===== config.mk =====
export PLATFORM = ihp-sg13g2
export DESIGN_NAME = easyaxi_ar_arb_flat
export DESIGN_NICKNAME = d
export VERILOG_FILES = /design/src/rtl/easyaxi_ar_arb_pkg.sv /design/src/rtl/easyaxi_ar_arb_if.sv /design/src/rtl/easyaxi_rr_pick.sv /design/src/rtl/easyaxi_ar_arb.sv /design/src/flat_wrapper.sv
export SDC_FILE = /design/constraint.sdc
export NUM_CORES = 1
export LEC_CHECK = 0
export ABC_CLOCK_PERIOD_IN_PS = 1100
export BUFFER_PORTS_ARGS = -buffer_cell sg13g2_buf_2
export CORE_UTILIZATION = 45
export DETAILED_ROUTE_END_ITERATION = 10
export PLACE_DENSITY = 0.77
export SLEW_MARGIN = 40
export SYNTH_ARGS = -nofsm -noshare
export SYNTH_HDL_FRONTEND = slang
export SYNTH_HIERARCHICAL = 1
export SYNTH_SLANG_ARGS = --single-unit

===== constraint.sdc =====
create_clock -name clk -period 1.1 [get_ports clk]
set_input_delay 0.275 -clock clk [delete_from_list [all_inputs] [get_ports clk]]
set_output_delay 0.275 -clock clk [all_outputs]
set_load 0.03 [all_outputs]

===== src/rtl/easyaxi_ar_arb_pkg.sv =====
// -----------------------------------------------------------------------------
// easyaxi_ar_arb_pkg
//   Shared constants and types for the AR-channel arbiter slice.
//   The AXI width defines are guarded, so an earlier easyaxi_define.v that
//   already sets them takes precedence over the fallbacks here.
//   No ports (package).
// -----------------------------------------------------------------------------
`ifndef AXI_ID_WIDTH
`define AXI_ID_WIDTH 4
`endif
`ifndef AXI_ADDR_WIDTH
`define AXI_ADDR_WIDTH 16
`endif
`ifndef AXI_MST_NUM
`define AXI_MST_NUM 2
`endif
`ifndef AXI_OUTST_MAX
`define AXI_OUTST_MAX 8
`endif

package easyaxi_ar_arb_pkg;

    localparam int ID_W          = `AXI_ID_WIDTH;
    localparam int ADDR_W        = `AXI_ADDR_WIDTH;
    localparam int DEF_MST_NUM   = `AXI_MST_NUM;
    localparam int DEF_OUTST_MAX = `AXI_OUTST_MAX;

    // IDLE: looking for a winner. HOLD: presenting the winner downstream.
    typedef enum logic {
        ST_IDLE = 1'b0,
        ST_HOLD = 1'b1
    } ar_state_e;

endpackage


===== src/rtl/easyaxi_ar_arb_if.sv =====
// -----------------------------------------------------------------------------
// easyaxi_ar_arb_if
//   Bundles the upstream (per-master) AR handshakes and the single downstream
//   AR port.
//   modport master : arbiter side (it is the AXI master of the downstream port
//                    and the acceptor of the upstream requests).
//   modport slave  : environment side (upstream masters + downstream slave).
//   mst_arvalid/arready [MST_NUM]    per-master handshake
//   mst_arid            [MST_NUM*ID] packed IDs, master i in slice i
//   mst_araddr          [MST_NUM*AW] packed addresses
//   slv_arvalid/arready              downstream handshake
//   slv_arid            [ID+SEL_W]   {master index, original ID}
//   slv_araddr          [AW]         downstream address
// -----------------------------------------------------------------------------
interface easyaxi_ar_arb_if
    import easyaxi_ar_arb_pkg::*;
#(
    parameter int MST_NUM = DEF_MST_NUM,
    parameter int SEL_W   = 1
) ();

    logic [MST_NUM-1:0]        mst_arvalid;
    logic [MST_NUM-1:0]        mst_arready;
    logic [MST_NUM*ID_W-1:0]   mst_arid;
    logic [MST_NUM*ADDR_W-1:0] mst_araddr;

    logic                      slv_arvalid;
    logic                      slv_arready;
    logic [ID_W+SEL_W-1:0]     slv_arid;
    logic [ADDR_W-1:0]         slv_araddr;

    modport master (
        input  mst_arvalid, mst_arid, mst_araddr, slv_arready,
        output mst_arready, slv_arvalid, slv_arid, slv_araddr
    );

    modport slave (
        output mst_arvalid, mst_arid, mst_araddr, slv_arready,
        input  mst_arready, slv_arvalid, slv_arid, slv_araddr
    );

endinterface


===== src/rtl/easyaxi_rr_pick.sv =====
// -----------------------------------------------------------------------------
// easyaxi_rr_pick
//   Combinational round-robin pick: first set bit of req searching upward
//   from ptr, wrapping modulo MST_NUM.
//   req     [MST_NUM] request vector
//   ptr     [SEL_W]   highest-priority index this cycle (must be < MST_NUM)
//   gnt_oh  [MST_NUM] one-hot winner (zero when no request)
//   gnt_idx [SEL_W]   binary winner index (zero when no request)
//   any               at least one request present
// -----------------------------------------------------------------------------
module easyaxi_rr_pick #(
    parameter int MST_NUM = 2,
    parameter int SEL_W   = 1
) (
    input  logic [MST_NUM-1:0] req,
    input  logic [SEL_W-1:0]   ptr,
    output logic [MST_NUM-1:0] gnt_oh,
    output logic [SEL_W-1:0]   gnt_idx,
    output logic               any
);

    logic [MST_NUM-1:0]   mask;
    logic [2*MST_NUM-1:0] dbl;
    logic                 found;

    // Low half holds only requests at or above ptr; high half holds all of
    // them. A plain lowest-bit search over the concatenation then yields the
    // wrapped round-robin winner.
    always_comb begin
        for (int i = 0; i < MST_NUM; i++) begin
            mask[i] = (i >= int'(ptr));
        end
        dbl = {req, req & mask};
    end

    always_comb begin
        gnt_oh  = '0;
        gnt_idx = '0;
        found   = 1'b0;
        for (int i = 0; i < MST_NUM; i++) begin
            if (!found && dbl[i]) begin
                found      = 1'b1;
                gnt_oh[i]  = 1'b1;
                gnt_idx    = SEL_W'(i);
            end
        end
        for (int i = 0; i < MST_NUM; i++) begin
            if (!found && dbl[i+MST_NUM]) begin
                found      = 1'b1;
                gnt_oh[i]  = 1'b1;
                gnt_idx    = SEL_W'(i);
            end
        end
    end

    assign any = |req;

endmodule


===== src/rtl/easyaxi_ar_arb.sv =====
// -----------------------------------------------------------------------------
// easyaxi_ar_arb
//   N-to-1 AXI AR arbiter. Round-robin picks one master, the request is held
//   in a single output register until the downstream slave accepts it, and
//   the master index is prepended to the ID so read data can be routed back.
//   An outstanding-read counter blocks new grants at OUTST_MAX.
//   clk, rst_n       clock, async active-low reset
//   enable           0 blocks new grants (a held request still completes)
//   bus              AR handshakes (see easyaxi_ar_arb_if)
//   rd_done          one pulse per completed read
//   outst_cnt        reads currently in flight
//   err_underflow    sticky: rd_done seen while nothing was in flight
// -----------------------------------------------------------------------------
module easyaxi_ar_arb
    import easyaxi_ar_arb_pkg::*;
#(
    parameter int MST_NUM   = DEF_MST_NUM,
    parameter int SEL_W     = 1,
    parameter int OUTST_MAX = DEF_OUTST_MAX,
    parameter int CNT_W     = 4
) (
    input  logic                    clk,
    input  logic                    rst_n,
    input  logic                    enable,
    easyaxi_ar_arb_if.master        bus,
    input  logic                    rd_done,
    output logic [CNT_W-1:0]        outst_cnt,
    output logic                    err_underflow
);

    localparam logic [CNT_W-1:0] OUTST_LIM = CNT_W'(OUTST_MAX);

    typedef struct packed {
        logic [SEL_W-1:0]  idx;
        logic [ID_W-1:0]   id;
        logic [ADDR_W-1:0] addr;
    } ar_req_t;

    ar_state_e                          state;
    ar_req_t                            held;
    logic                               arvalid_q;
    logic [SEL_W-1:0]                   rr_ptr;

    logic [MST_NUM-1:0][ID_W-1:0]       id_arr;
    logic [MST_NUM-1:0][ADDR_W-1:0]     addr_arr;
    logic [MST_NUM-1:0]                 gnt_oh;
    logic [SEL_W-1:0]                   gnt_idx;
    logic                               any;
    logic                               grant_ok;
    logic                               slv_hs;

    assign id_arr   = bus.mst_arid;
    assign addr_arr = bus.mst_araddr;

    easyaxi_rr_pick #(
        .MST_NUM (MST_NUM),
        .SEL_W   (SEL_W)
    ) u_pick (
        .req     (bus.mst_arvalid),
        .ptr     (rr_ptr),
        .gnt_oh  (gnt_oh),
        .gnt_idx (gnt_idx),
        .any     (any)
    );

    // grant_ok doubles as the upstream handshake: ready is only raised on a
    // line whose valid is already high. rst_n gating keeps ready low in reset.
    assign grant_ok = rst_n & (state == ST_IDLE) & enable
                    & (outst_cnt < OUTST_LIM) & any;
    assign bus.mst_arready = grant_ok ? gnt_oh : '0;

    assign slv_hs          = arvalid_q & bus.slv_arready;
    assign bus.slv_arvalid = arvalid_q;
    assign bus.slv_arid    = {held.idx, held.id};
    assign bus.slv_araddr  = held.addr;

    // Pointer moves past the winner only once it has left downstream, so a
    // stalled slave cannot cause a master to be skipped.
    always_ff @(posedge clk or negedge rst_n) begin
        if (!rst_n) begin
            state     <= ST_IDLE;
            held      <= '0;
            arvalid_q <= 1'b0;
            rr_ptr    <= '0;
        end else begin
            case (state)
                ST_IDLE: begin
                    if (grant_ok) begin
                        held.idx  <= gnt_idx;
                        held.id   <= id_arr[gnt_idx];
                        held.addr <= addr_arr[gnt_idx];
                        arvalid_q <= 1'b1;
                        state     <= ST_HOLD;
                    end
                end
                ST_HOLD: begin
                    if (slv_hs) begin
                        arvalid_q <= 1'b0;
                        rr_ptr    <= (held.idx == SEL_W'(MST_NUM-1)) ? '0
                                                                     : held.idx + 1'b1;
                        state     <= ST_IDLE;
                    end
                end
                default: state <= ST_IDLE;
            endcase
        end
    end

    // Grant and completion in one cycle cancel. A completion with nothing
    // in flight leaves the count at zero and latches the error flag.
    always_ff @(posedge clk or negedge rst_n) begin
        if (!rst_n) begin
            outst_cnt     <= '0;
            err_underflow <= 1'b0;
        end else if (grant_ok && !rd_done) begin
            outst_cnt <= outst_cnt + 1'b1;
        end else if (rd_done && !grant_ok) begin
            if (outst_cnt == '0) begin
                err_underflow <= 1'b1;
            end else begin
                outst_cnt <= outst_cnt - 1'b1;
            end
        end
    end

endmodule


===== src/flat_wrapper.sv =====
// flat-port wrapper written by rule: the top's interface ports become plain ports
module easyaxi_ar_arb_flat import easyaxi_ar_arb_pkg::*;
#(
    parameter int MST_NUM   = DEF_MST_NUM,
    parameter int SEL_W     = 1,
    parameter int OUTST_MAX = DEF_OUTST_MAX,
    parameter int CNT_W     = 4
)
  (clk, rst_n, enable, rd_done, outst_cnt, err_underflow, bus_mst_arvalid, bus_mst_arid, bus_mst_araddr, bus_slv_arready, bus_mst_arready, bus_slv_arvalid, bus_slv_arid, bus_slv_araddr);
  easyaxi_ar_arb_if #(.MST_NUM(MST_NUM), .SEL_W(SEL_W)) bus_i ();
  input  logic clk;
  input  logic rst_n;
  input  logic enable;
  input  logic rd_done;
  output logic [CNT_W-1:0] outst_cnt;
  output logic err_underflow;
  input wire logic [$bits(bus_i.mst_arvalid)-1:0] bus_mst_arvalid;
  input wire logic [$bits(bus_i.mst_arid)-1:0] bus_mst_arid;
  input wire logic [$bits(bus_i.mst_araddr)-1:0] bus_mst_araddr;
  input wire logic [$bits(bus_i.slv_arready)-1:0] bus_slv_arready;
  output wire logic [$bits(bus_i.mst_arready)-1:0] bus_mst_arready;
  output wire logic [$bits(bus_i.slv_arvalid)-1:0] bus_slv_arvalid;
  output wire logic [$bits(bus_i.slv_arid)-1:0] bus_slv_arid;
  output wire logic [$bits(bus_i.slv_araddr)-1:0] bus_slv_araddr;
  assign bus_i.mst_arvalid = bus_mst_arvalid;
  assign bus_i.mst_arid = bus_mst_arid;
  assign bus_i.mst_araddr = bus_mst_araddr;
  assign bus_i.slv_arready = bus_slv_arready;
  assign bus_mst_arready = bus_i.mst_arready;
  assign bus_slv_arvalid = bus_i.slv_arvalid;
  assign bus_slv_arid = bus_i.slv_arid;
  assign bus_slv_araddr = bus_i.slv_araddr;
  easyaxi_ar_arb #(.MST_NUM(MST_NUM), .SEL_W(SEL_W), .OUTST_MAX(OUTST_MAX), .CNT_W(CNT_W)) u_core (.clk(clk), .rst_n(rst_n), .enable(enable), .bus(bus_i), .rd_done(rd_done), .outst_cnt(outst_cnt), .err_underflow(err_underflow));
endmodule

==> impl_metrics.json, run 1 <==
{
  "end_kind": "primary output",
  "port-buffer-count": 75,
  "p_total_mw": 4.32,
  "drt_iter0_drc": 110,
  "hp-start": "rd_done",
  "fin_worst_skew_ps": 3.40,
  "tapCellCount": 0,
  "synth-seq-cells": 29,
  "seq_area_frac_synth": 0.531,
  "avgSynthCellArea_sq_um": 16.0,
  "ios": 76,
  "finalWorstSetupSlack_ps": -21.4,
  "regToRegSetupSlack_ps": 80,
  "drive_above_1_share": 0.359,
  "synth_ff_type": "dfrbpq_1",
  "core-area_sq_um": 5810,
  "track_usage": 0.0711,
  "via_count": 1425,
  "post-route-min-period_ps": 1120,
  "hpwl_mm": 5.12,
  "violations": "setup timing",
  "instances_no_fill": 276,
  "status": "finished with violations",
  "final_design_area_no_fill_sq_um": 3760,
  "hp-class": "input pin to flop",
  "antenna_cells": 0,
  "dp_slack_ps": -55.6,
  "syn_inst": 167,
  "multi_input_area_sq_um": 1130,
  "cts_buffer_depth": 2,
  "grt_max_degree": 9,
  "routedWlPerCell_microns": 22.4,
  "ant_nets": 0,
  "yosysWarnings": 5,
  "dp_cells": 262,
  "clk_pin_slew_ps": 40,
  "path_max_fanout": 3,
  "startpoint_type": "flop",
  "grt_pass1_vias": 1517,
  "vdd_ir_drop_max_v": 0.00814,
  "drc": 0,
  "syn_area_sq_um": 2670,
  "cts_tree": "done",
  "via_per_inst": 5.16,
  "required_ps": 820,
  "reg2regPathDepth": 7,
  "cap_violations": 0,
  "syn_nets": 214,
  "holdPathStages": 2,
  "overflow": 0,
  "criticalPathCategory": "flop to primary output",
  "antenna_found_initial": 0,
  "grt_pass1_wl_mm": 9.63,
  "seqCellArea_sq_um": 1420,
  "whs_ps": 226,
  "drv_fanout": 0,
  "min_to": "u_core/outst_cnt[3]",
  "p_per_area_nw_per_um2": 1150,
  "die_h_microns": 112,
  "worstMarginPinSlew_ps": 219,
  "cts-buffers-inserted": 9,
  "hold_viol": 0,
  "fmax_mhz": 892,
  "num_rows": 20,
  "setup_violations": 2,
  "cellLeakagePower_nw": 150,
  "gp_congestion": 0.553,
  "rsz0062_at_grt": "yes",
  "root_buffer": "buf_4",
  "start_util": 0.461,
  "synthToLayoutAreaGrowth_pct": 40.4,
  "cts_sinks": 29,
  "clk_latency_ps": 210,
  "r2r-end": "u_core/outst_cnt[2]",
  "slew_viol_final": 0,
  "wirelength_mm": 6.17,
  "fin_nets": 322,
  "placed_area_sq_um": 3530,
  "r2r_start": "u_core/outst_cnt[3]",
  "final_core_util": 0.647,
  "first_pass_iters": 4,
  "setup_tns_ps": -33.2,
  "arrival_ps": 850,
  "die-area_sq_um": 12600,
  "nFillCells": 323,
  "ys_types": 26,
  "cts_max_level": 3,
  "relSlewSlack": 0.913,
  "dieWidth_microns": 112,
  "period_share": 1.02
}
[flip-flops by register name, indices dropped and copies added, names as in the netlist]
name / flops
u_core/rr_ptr: 1
u_core/bus.slv_araddr: 16
u_core/outst_cnt: 4
u_core/err_underflow: 1
u_core/bus.slv_arvalid: 1
u_core/bus.slv_arid: 5
u_core/state: 1
[report_power, final]
part	internal [mW]	switching (mW)
Clock	0.306	0.242
Sequential	2.07	0.224
Combinational	0.596	0.885
[final cells by class]
type,instances,area share
Clock buffer,9,0.0348
Clock inverter,3,0.00435
Inverter,4,0.00580
Multi-Input combinational cell,123,0.301
Sequential cell,29,0.379
Timing Repair Buffer,108,0.275
[placed cells by master, fill, tap and decap left out, drive strengths merged, types with 3 or more instances in the layout]
master / instances
dfrbpq: 29
nand3: 3
a21oi: 42
and2: 3
buf: 117
nand2b: 4
nor2b: 20
nand2: 4
nor2: 25
inv: 7
o21ai: 3
a22oi: 3
[repair_timing]
item	in CTS	in global routing
hold endpoints to repair	0	0
cloned	0	0
endpoints found under the setup margin	2	23
setup buffers	2	1
hold buffers	0	0
pin swaps	3	2
resized for setup	5	5
[cells by family after synthesis]
kind of cell / count (synthesis) / share of synthesized area
DFF: 29 / 0.531
muxes: 1 / 0.00678
buffers and inverters: 15 / 0.0468
xor gates and xnor gates: 2 / 0.0109
AOI/OAI and AO/OA: 51 / 0.180
and+or+nand+nor: 69 / 0.225
[metal layers]
layer | vias to the layer above | wire, microns | global-route usage
Metal5 | - | 0 | 0
Metal2 | 601 | 3370 | 0.179
Metal3 | 12 | 2760 | 0.113
Metal4 | 0 | 39 | 0
Metal1 | 812 | - | -
[worst max-delay path, cell delays in order, from the launching register on]
cell and delay (ps):
dfrbpq_2 180, nand2b_1 100, nor3_2 120, and2_2 150, buf_8 80
[synth_stat cells (3+ instances only)]
library cell / count / share of area
a21oi_1: 42 / 0.14
a22oi_1: 3 / 0.012
and2_1: 3 / 0.010
buf_1: 6 / 0.016
buf_2: 4 / 0.014
dfrbpq_1: 29 / 0.53
inv_1: 4 / 0.0081
nand2_1: 4 / 0.011
nand2b_1: 4 / 0.014
nand3_1: 3 / 0.010
nor2_1: 25 / 0.068
nor2b_1: 20 / 0.068
o21ai_1: 3 / 0.010
[how the worst max path moves through the flow]
stage | slack (ps) | cells past startpoint | end | startpoint
final | -20 | 4 | bus_mst_arready[0] | u_core/outst_cnt[3]
after CTS | -10 | 4 | bus_mst_arready[0] | u_core/outst_cnt[3]
after detailed placement | -60 | 8 | u_core/bus.slv_araddr[3] | bus_mst_arvalid[0]
after floorplan | -30 | 5 | bus_mst_arready[0] | bus_mst_arvalid[0]
after global routing | -90 | 4 | bus_mst_arready[0] | u_core/outst_cnt[3]
after global placement | -20 | 9 | u_core/bus.slv_araddr[7] | bus_mst_arvalid[0]
Power figures use the tool's default switching activity.
==> inputs of run 2 (changes only) <==
--- a/config.mk
+++ b/config.mk
@@ -5,11 +5,13 @@
 export SDC_FILE = /design/constraint.sdc
 export NUM_CORES = 1
 export LEC_CHECK = 0
-export ABC_CLOCK_PERIOD_IN_PS = 1100
+export ABC_CLOCK_PERIOD_IN_PS = 1050
 export BUFFER_PORTS_ARGS = -buffer_cell sg13g2_buf_2
 export CORE_UTILIZATION = 45
 export DETAILED_ROUTE_END_ITERATION = 10
+export GPL_ROUTABILITY_DRIVEN = 1
 export PLACE_DENSITY = 0.77
+export SKIP_CTS_REPAIR_TIMING = 1
 export SLEW_MARGIN = 40
 export SYNTH_ARGS = -nofsm -noshare
 export SYNTH_HDL_FRONTEND = slang
==> constraint.sdc (replaced) <==
create_clock -name clk -period 1.05 [get_ports clk]
set_input_delay 0.2625 -clock clk [delete_from_list [all_inputs] [get_ports clk]]
set_output_delay 0.2625 -clock clk [all_outputs]
set_load 0.03 [all_outputs]
==> impl_metrics.json, run 2 (synthesis results as in run 1) <==
{
  "required_ps": 790,
  "core-area_sq_um": 5810,
  "wirelength_mm": 6.00,
  "arrival_ps": 870,
  "period_share": 1.08,
  "hp-start": "rd_done",
  "nFillCells": 310,
  "cellLeakagePower_nw": 152,
  "status": "finished with violations",
  "final_cell_mix": "buf_2 (82), a21oi_1 (42), dfrbpq_1 (28)",
  "path_max_fanout": 3,
  "layout_commonest_cell": "buf_2",
  "drv_fanout": 0,
  "relSlewSlack": 0.912,
  "worstMarginPinSlew_ps": 220,
  "pwr-share-clk": 0.131,
  "drt_iter0_drc": 113,
  "clk_latency_ps": 220,
  "min_to": "u_core/outst_cnt[3]",
  "r2r_start": "u_core/outst_cnt[3]",
  "tapCellCount": 0,
  "fin_nets": 321,
  "fmax_mhz": 883,
  "antenna_found_initial": 0,
  "hp-class": "input pin to flop",
  "seqCellArea_sq_um": 1420,
  "p_per_area_nw_per_um2": 1210,
  "start_util": 0.461,
  "port-buffer-count": 75,
  "first_pass_iters": 3,
  "root_buffer": "buf_4",
  "cts_max_level": 3,
  "overflow": 0,
  "violations": "setup timing",
  "via_per_inst": 5.15,
  "setup_violations": 2,
  "final_design_area_no_fill_sq_um": 3760,
  "vdd_ir_drop_max_v": 0.0132,
  "dieWidth_microns": 112,
  "die_h_microns": 112,
  "drive_above_1_share": 0.382,
  "clk_pin_slew_ps": 40,
  "placed_area_sq_um": 3550,
  "die-area_sq_um": 12600,
  "cap_violations": 0,
  "whs_ps": 214,
  "finalWorstSetupSlack_ps": -82.3,
  "rsz0062_at_grt": "yes",
  "p_seq_frac": 0.524,
  "grt_max_degree": 9,
  "startpoint_type": "flop",
  "gp_congestion": 0.559,
  "synthToLayoutAreaGrowth_pct": 40.8,
  "ios": 76,
  "drc": 0,
  "criticalPathCategory": "flop to primary output",
  "antenna_cells": 0,
  "cts_buffer_depth": 2,
  "slew_viol_final": 0,
  "cts_tree": "done",
  "reg2regPathDepth": 7,
  "track_usage": 0.0676,
  "p_sw_mw": 1.43,
  "ant_nets": 0,
  "multi_input_area_sq_um": 1140,
  "via_count": 1417,
  "cts-buffers-inserted": 9,
  "num_rows": 20,
  "regToRegSetupSlack_ps": 70,
  "hold_viol": 0,
  "grt_pass1_wl_mm": 9.13,
  "r2r-end": "u_core/bus.slv_araddr[12]",
  "comb_power_share": 0.344,
  "cts_sinks": 29,
  "internal-power_mw": 3.13,
  "holdPathStages": 2,
  "largest_reg_flops": 16,
  "hpwl_mm": 4.80,
  "fin_worst_skew_ps": 2.49,
  "post-route-min-period_ps": 1130,
  "grt_pass1_vias": 1447,
  "routedWlPerCell_microns": 21.8,
  "end_kind": "primary output",
  "sw_frac_of_total": 0.314
}
[run 2: cell count changes in the layout (fill, tap and decap cells not counted), sizes merged]
cell,change
buf,-1
[run 2: routing by layer]
metal,routed length [microns],global-route usage
Metal2,3190,0.158
Metal3,2780,0.117
Metal4,31,0
Metal5,0,0
[run 2: worst max-delay path by stage]
stage                                         to                 from  depth (start not counted)
after global placement    u_core/bus.slv_arid[1]   bus_mst_arvalid[0]                          8
after detailed placement  u_core/bus.slv_arid[2]   bus_mst_arvalid[0]                          8
final                         bus_mst_arready[1]  u_core/outst_cnt[3]                          4
after CTS                     bus_mst_arready[1]  u_core/outst_cnt[3]                          4
after global routing          bus_mst_arready[1]  u_core/outst_cnt[3]                          4
after floorplan               bus_mst_arready[0]   bus_mst_arvalid[0]                          5
[run 2: metrics by stage]
step | std cells | utilization | power (mW) | setup TNS [ps] | setup WS (ps)
3_3_place_gp | 261 | 0.611 | 3.93 | -1240 | -64.8
5_1_grt | 275 | 0.648 | 4.78 | -734 | -155
2_1_floorplan | 167 | - | 3.30 | -109 | -54.5
4_1_cts | 273 | 0.636 | 4.56 | -341 | -171
3_5_place_dp | 261 | 0.611 | 3.96 | -2100 | -117
6_report | 275 | 0.648 | 4.56 | -160 | -82.3
[run 2: layout make-up]
cell class / instances / area share
inverter: 4 / 0.00578
clock buffer: 9 / 0.0347
sequential: 29 / 0.378
multi-input combinational: 123 / 0.302
clock inverter: 3 / 0.00434
timing repair buffer: 107 / 0.275
[run 2: power groups by stage]
| stage | logic [mW] | registers, mW | clock network [mW] |
|---|---|---|---|
| 2_1_floorplan | 0.490 | 2.81 | 0 |
| 3_5_place_dp | 1.56 | 2.39 | 0 |
| 3_3_place_gp | 1.53 | 2.40 | 0 |
| 5_1_grt | 1.69 | 2.44 | 0.654 |
| 4_1_cts | 1.56 | 2.39 | 0.607 |
| 6_report | 1.57 | 2.39 | 0.599 |
[run 2: worst max-delay path, stage by stage (launching register included)]
cell and delay (ps):
dfrbpq_2 190, nand2b_2 120, nor3_2 120, and2_2 140, buf_8 80
==> inputs of run 3 (changes only) <==
--- a/config.mk
+++ b/config.mk
@@ -7,10 +7,10 @@
 export LEC_CHECK = 0
 export ABC_CLOCK_PERIOD_IN_PS = 1050
 export BUFFER_PORTS_ARGS = -buffer_cell sg13g2_buf_2
-export CORE_UTILIZATION = 45
+export CORE_UTILIZATION = 48
 export DETAILED_ROUTE_END_ITERATION = 10
 export GPL_ROUTABILITY_DRIVEN = 1
-export PLACE_DENSITY = 0.77
+export PLACE_DENSITY = 0.81
 export SKIP_CTS_REPAIR_TIMING = 1
 export SLEW_MARGIN = 40
 export SYNTH_ARGS = -nofsm -noshare
==> impl_metrics.json, run 3 (synthesis results as in run 1) <==
{
  "drv_fanout": 0,
  "die-area_sq_um": 12000,
  "final_cell_mix": "buf_2 (83), a21oi_1 (42), dfrbpq_1 (28)",
  "dieWidth_microns": 110,
  "drive_above_1_share": 0.379,
  "whs_ps": 216,
  "gp_congestion": 0.571,
  "violations": "setup timing",
  "hold_viol": 0,
  "cap_violations": 0,
  "via_count": 1476,
  "core-area_sq_um": 5310,
  "cellLeakagePower_nw": 122,
  "p_total_mw": 4.58,
  "root_buffer": "buf_4",
  "cts_max_level": 3,
  "hp-class": "input pin to flop",
  "crit_buf_inv": 1,
  "port-buffer-count": 75,
  "setup_violations": 7,
  "grt_pass1_wl_mm": 9.37,
  "criticalPathCategory": "flop to primary output",
  "period_share": 1.07,
  "grt_max_degree": 9,
  "ant_nets": 0,
  "drt_iter0_drc": 80,
  "ios": 76,
  "antenna_found_initial": 0,
  "via_per_inst": 5.27,
  "finalWorstSetupSlack_ps": -77.1,
  "slew_viol_final": 0,
  "fmax_mhz": 887,
  "start_util": 0.504,
  "relSlewSlack": 0.908,
  "multi_input_area_sq_um": 1140,
  "hpwl_mm": 4.94,
  "arrival_ps": 860,
  "routedWlPerCell_microns": 22.3,
  "grt_pass1_vias": 1507,
  "num_rows": 19,
  "synthToLayoutAreaGrowth_pct": 42.7,
  "status": "finished with violations",
  "die_h_microns": 110,
  "clk_latency_ps": 210,
  "nFillCells": 255,
  "worstMarginPinSlew_ps": 232,
  "p_per_area_nw_per_um2": 1200,
  "cts_buffer_depth": 2,
  "track_usage": 0.0720,
  "layout_commonest_cell": "buf_2",
  "tapCellCount": 0,
  "rsz0062_at_grt": "yes",
  "setup_tns_ps": -223,
  "clk_pin_slew_ps": 40,
  "slowest_stage": "dfrbpq_1",
  "cp_slowest_stage_delay_ps": 180,
  "overflow": 0,
  "post-route-min-period_ps": 1130,
  "fin_nets": 326,
  "path_max_fanout": 3,
  "cts-buffers-inserted": 9,
  "fin_worst_skew_ps": 4.86,
  "dp_slack_ps": -259,
  "first_pass_iters": 4,
  "cts_sinks": 29,
  "seqCellArea_sq_um": 1420,
  "cp_top_family": "simple AND/OR/NAND/NOR gates",
  "cts_tree": "done",
  "vdd_ir_drop_max_v": 0.00714,
  "end_kind": "primary output",
  "largest_reg_flops": 16,
  "startpoint_type": "flop",
  "antenna_cells": 0,
  "required_ps": 790,
  "drc": 0,
  "crit_chain": "nand2b_2, nor3_2, and2_2, buf_8",
  "wirelength_mm": 6.23
}
[run 3: cell count changes in the layout (fill, tap and decap cells not counted)]
cell | before | now
buf_8 | 5 | 7
and2_2 | 2 | 3
buf_2 | 82 | 83
buf_4 | 13 | 10
buf_1 | 16 | 21
and2_1 | 1 | 0
[run 3: routing by layer]
layer / part of all wire / vias up / wire, microns / global-route usage
Metal4: 0.025 / 0 / 155 / 0
Metal5: 0 / - / 0 / 0
Metal1: - / 818 / - / -
Metal2: 0.51 / 635 / 3150 / 0.174
Metal3: 0.47 / 23 / 2930 / 0.121
[run 3: path summary, 6_finish.rpt]
check,slack (ps),cells past startpoint,to,startpoint
max,-80,4,bus_mst_arready[0],u_core/outst_cnt[3]
min,220,2,u_core/outst_cnt[3],rd_done
max reg2reg,-30,7,u_core/bus.slv_arid[1],u_core/outst_cnt[3]
min reg2reg,290,1,u_core/err_underflow,u_core/err_underflow
max in group asynchronous,180,4,u_core/bus.slv_araddr[5],rst_n
min in group asynchronous,430,2,u_core/bus.slv_araddr[1],rst_n
[run 3: cell type report]
type / instances / area share
sequential: 29 / 0.373
multi-input combinational: 123 / 0.299
timing repair buffer: 112 / 0.284
clock inverter: 3 / 0.00428
clock buffer: 9 / 0.0342
inverter: 4 / 0.00571
[run 3: power by group]
part / total (mW) / internal (mW) / switching (mW)
Clock: 0.590 / 0.321 / 0.269
Combinational: 1.60 / 0.649 / 0.951
Sequential: 2.39 / 2.17 / 0.214
[run 3: through the flow]
| stage | area (sq um) | util | instances |
|---|---|---|---|
| 6_report | 3820 | 0.719 | 280 |
| 5_1_grt | 3820 | 0.719 | 280 |
| 4_1_cts | 3700 | 0.696 | 278 |
| 3_5_place_dp | 3550 | 0.668 | 266 |
| 3_3_place_gp | 3530 | 0.666 | 264 |
| 2_1_floorplan | 2680 | - | 167 |
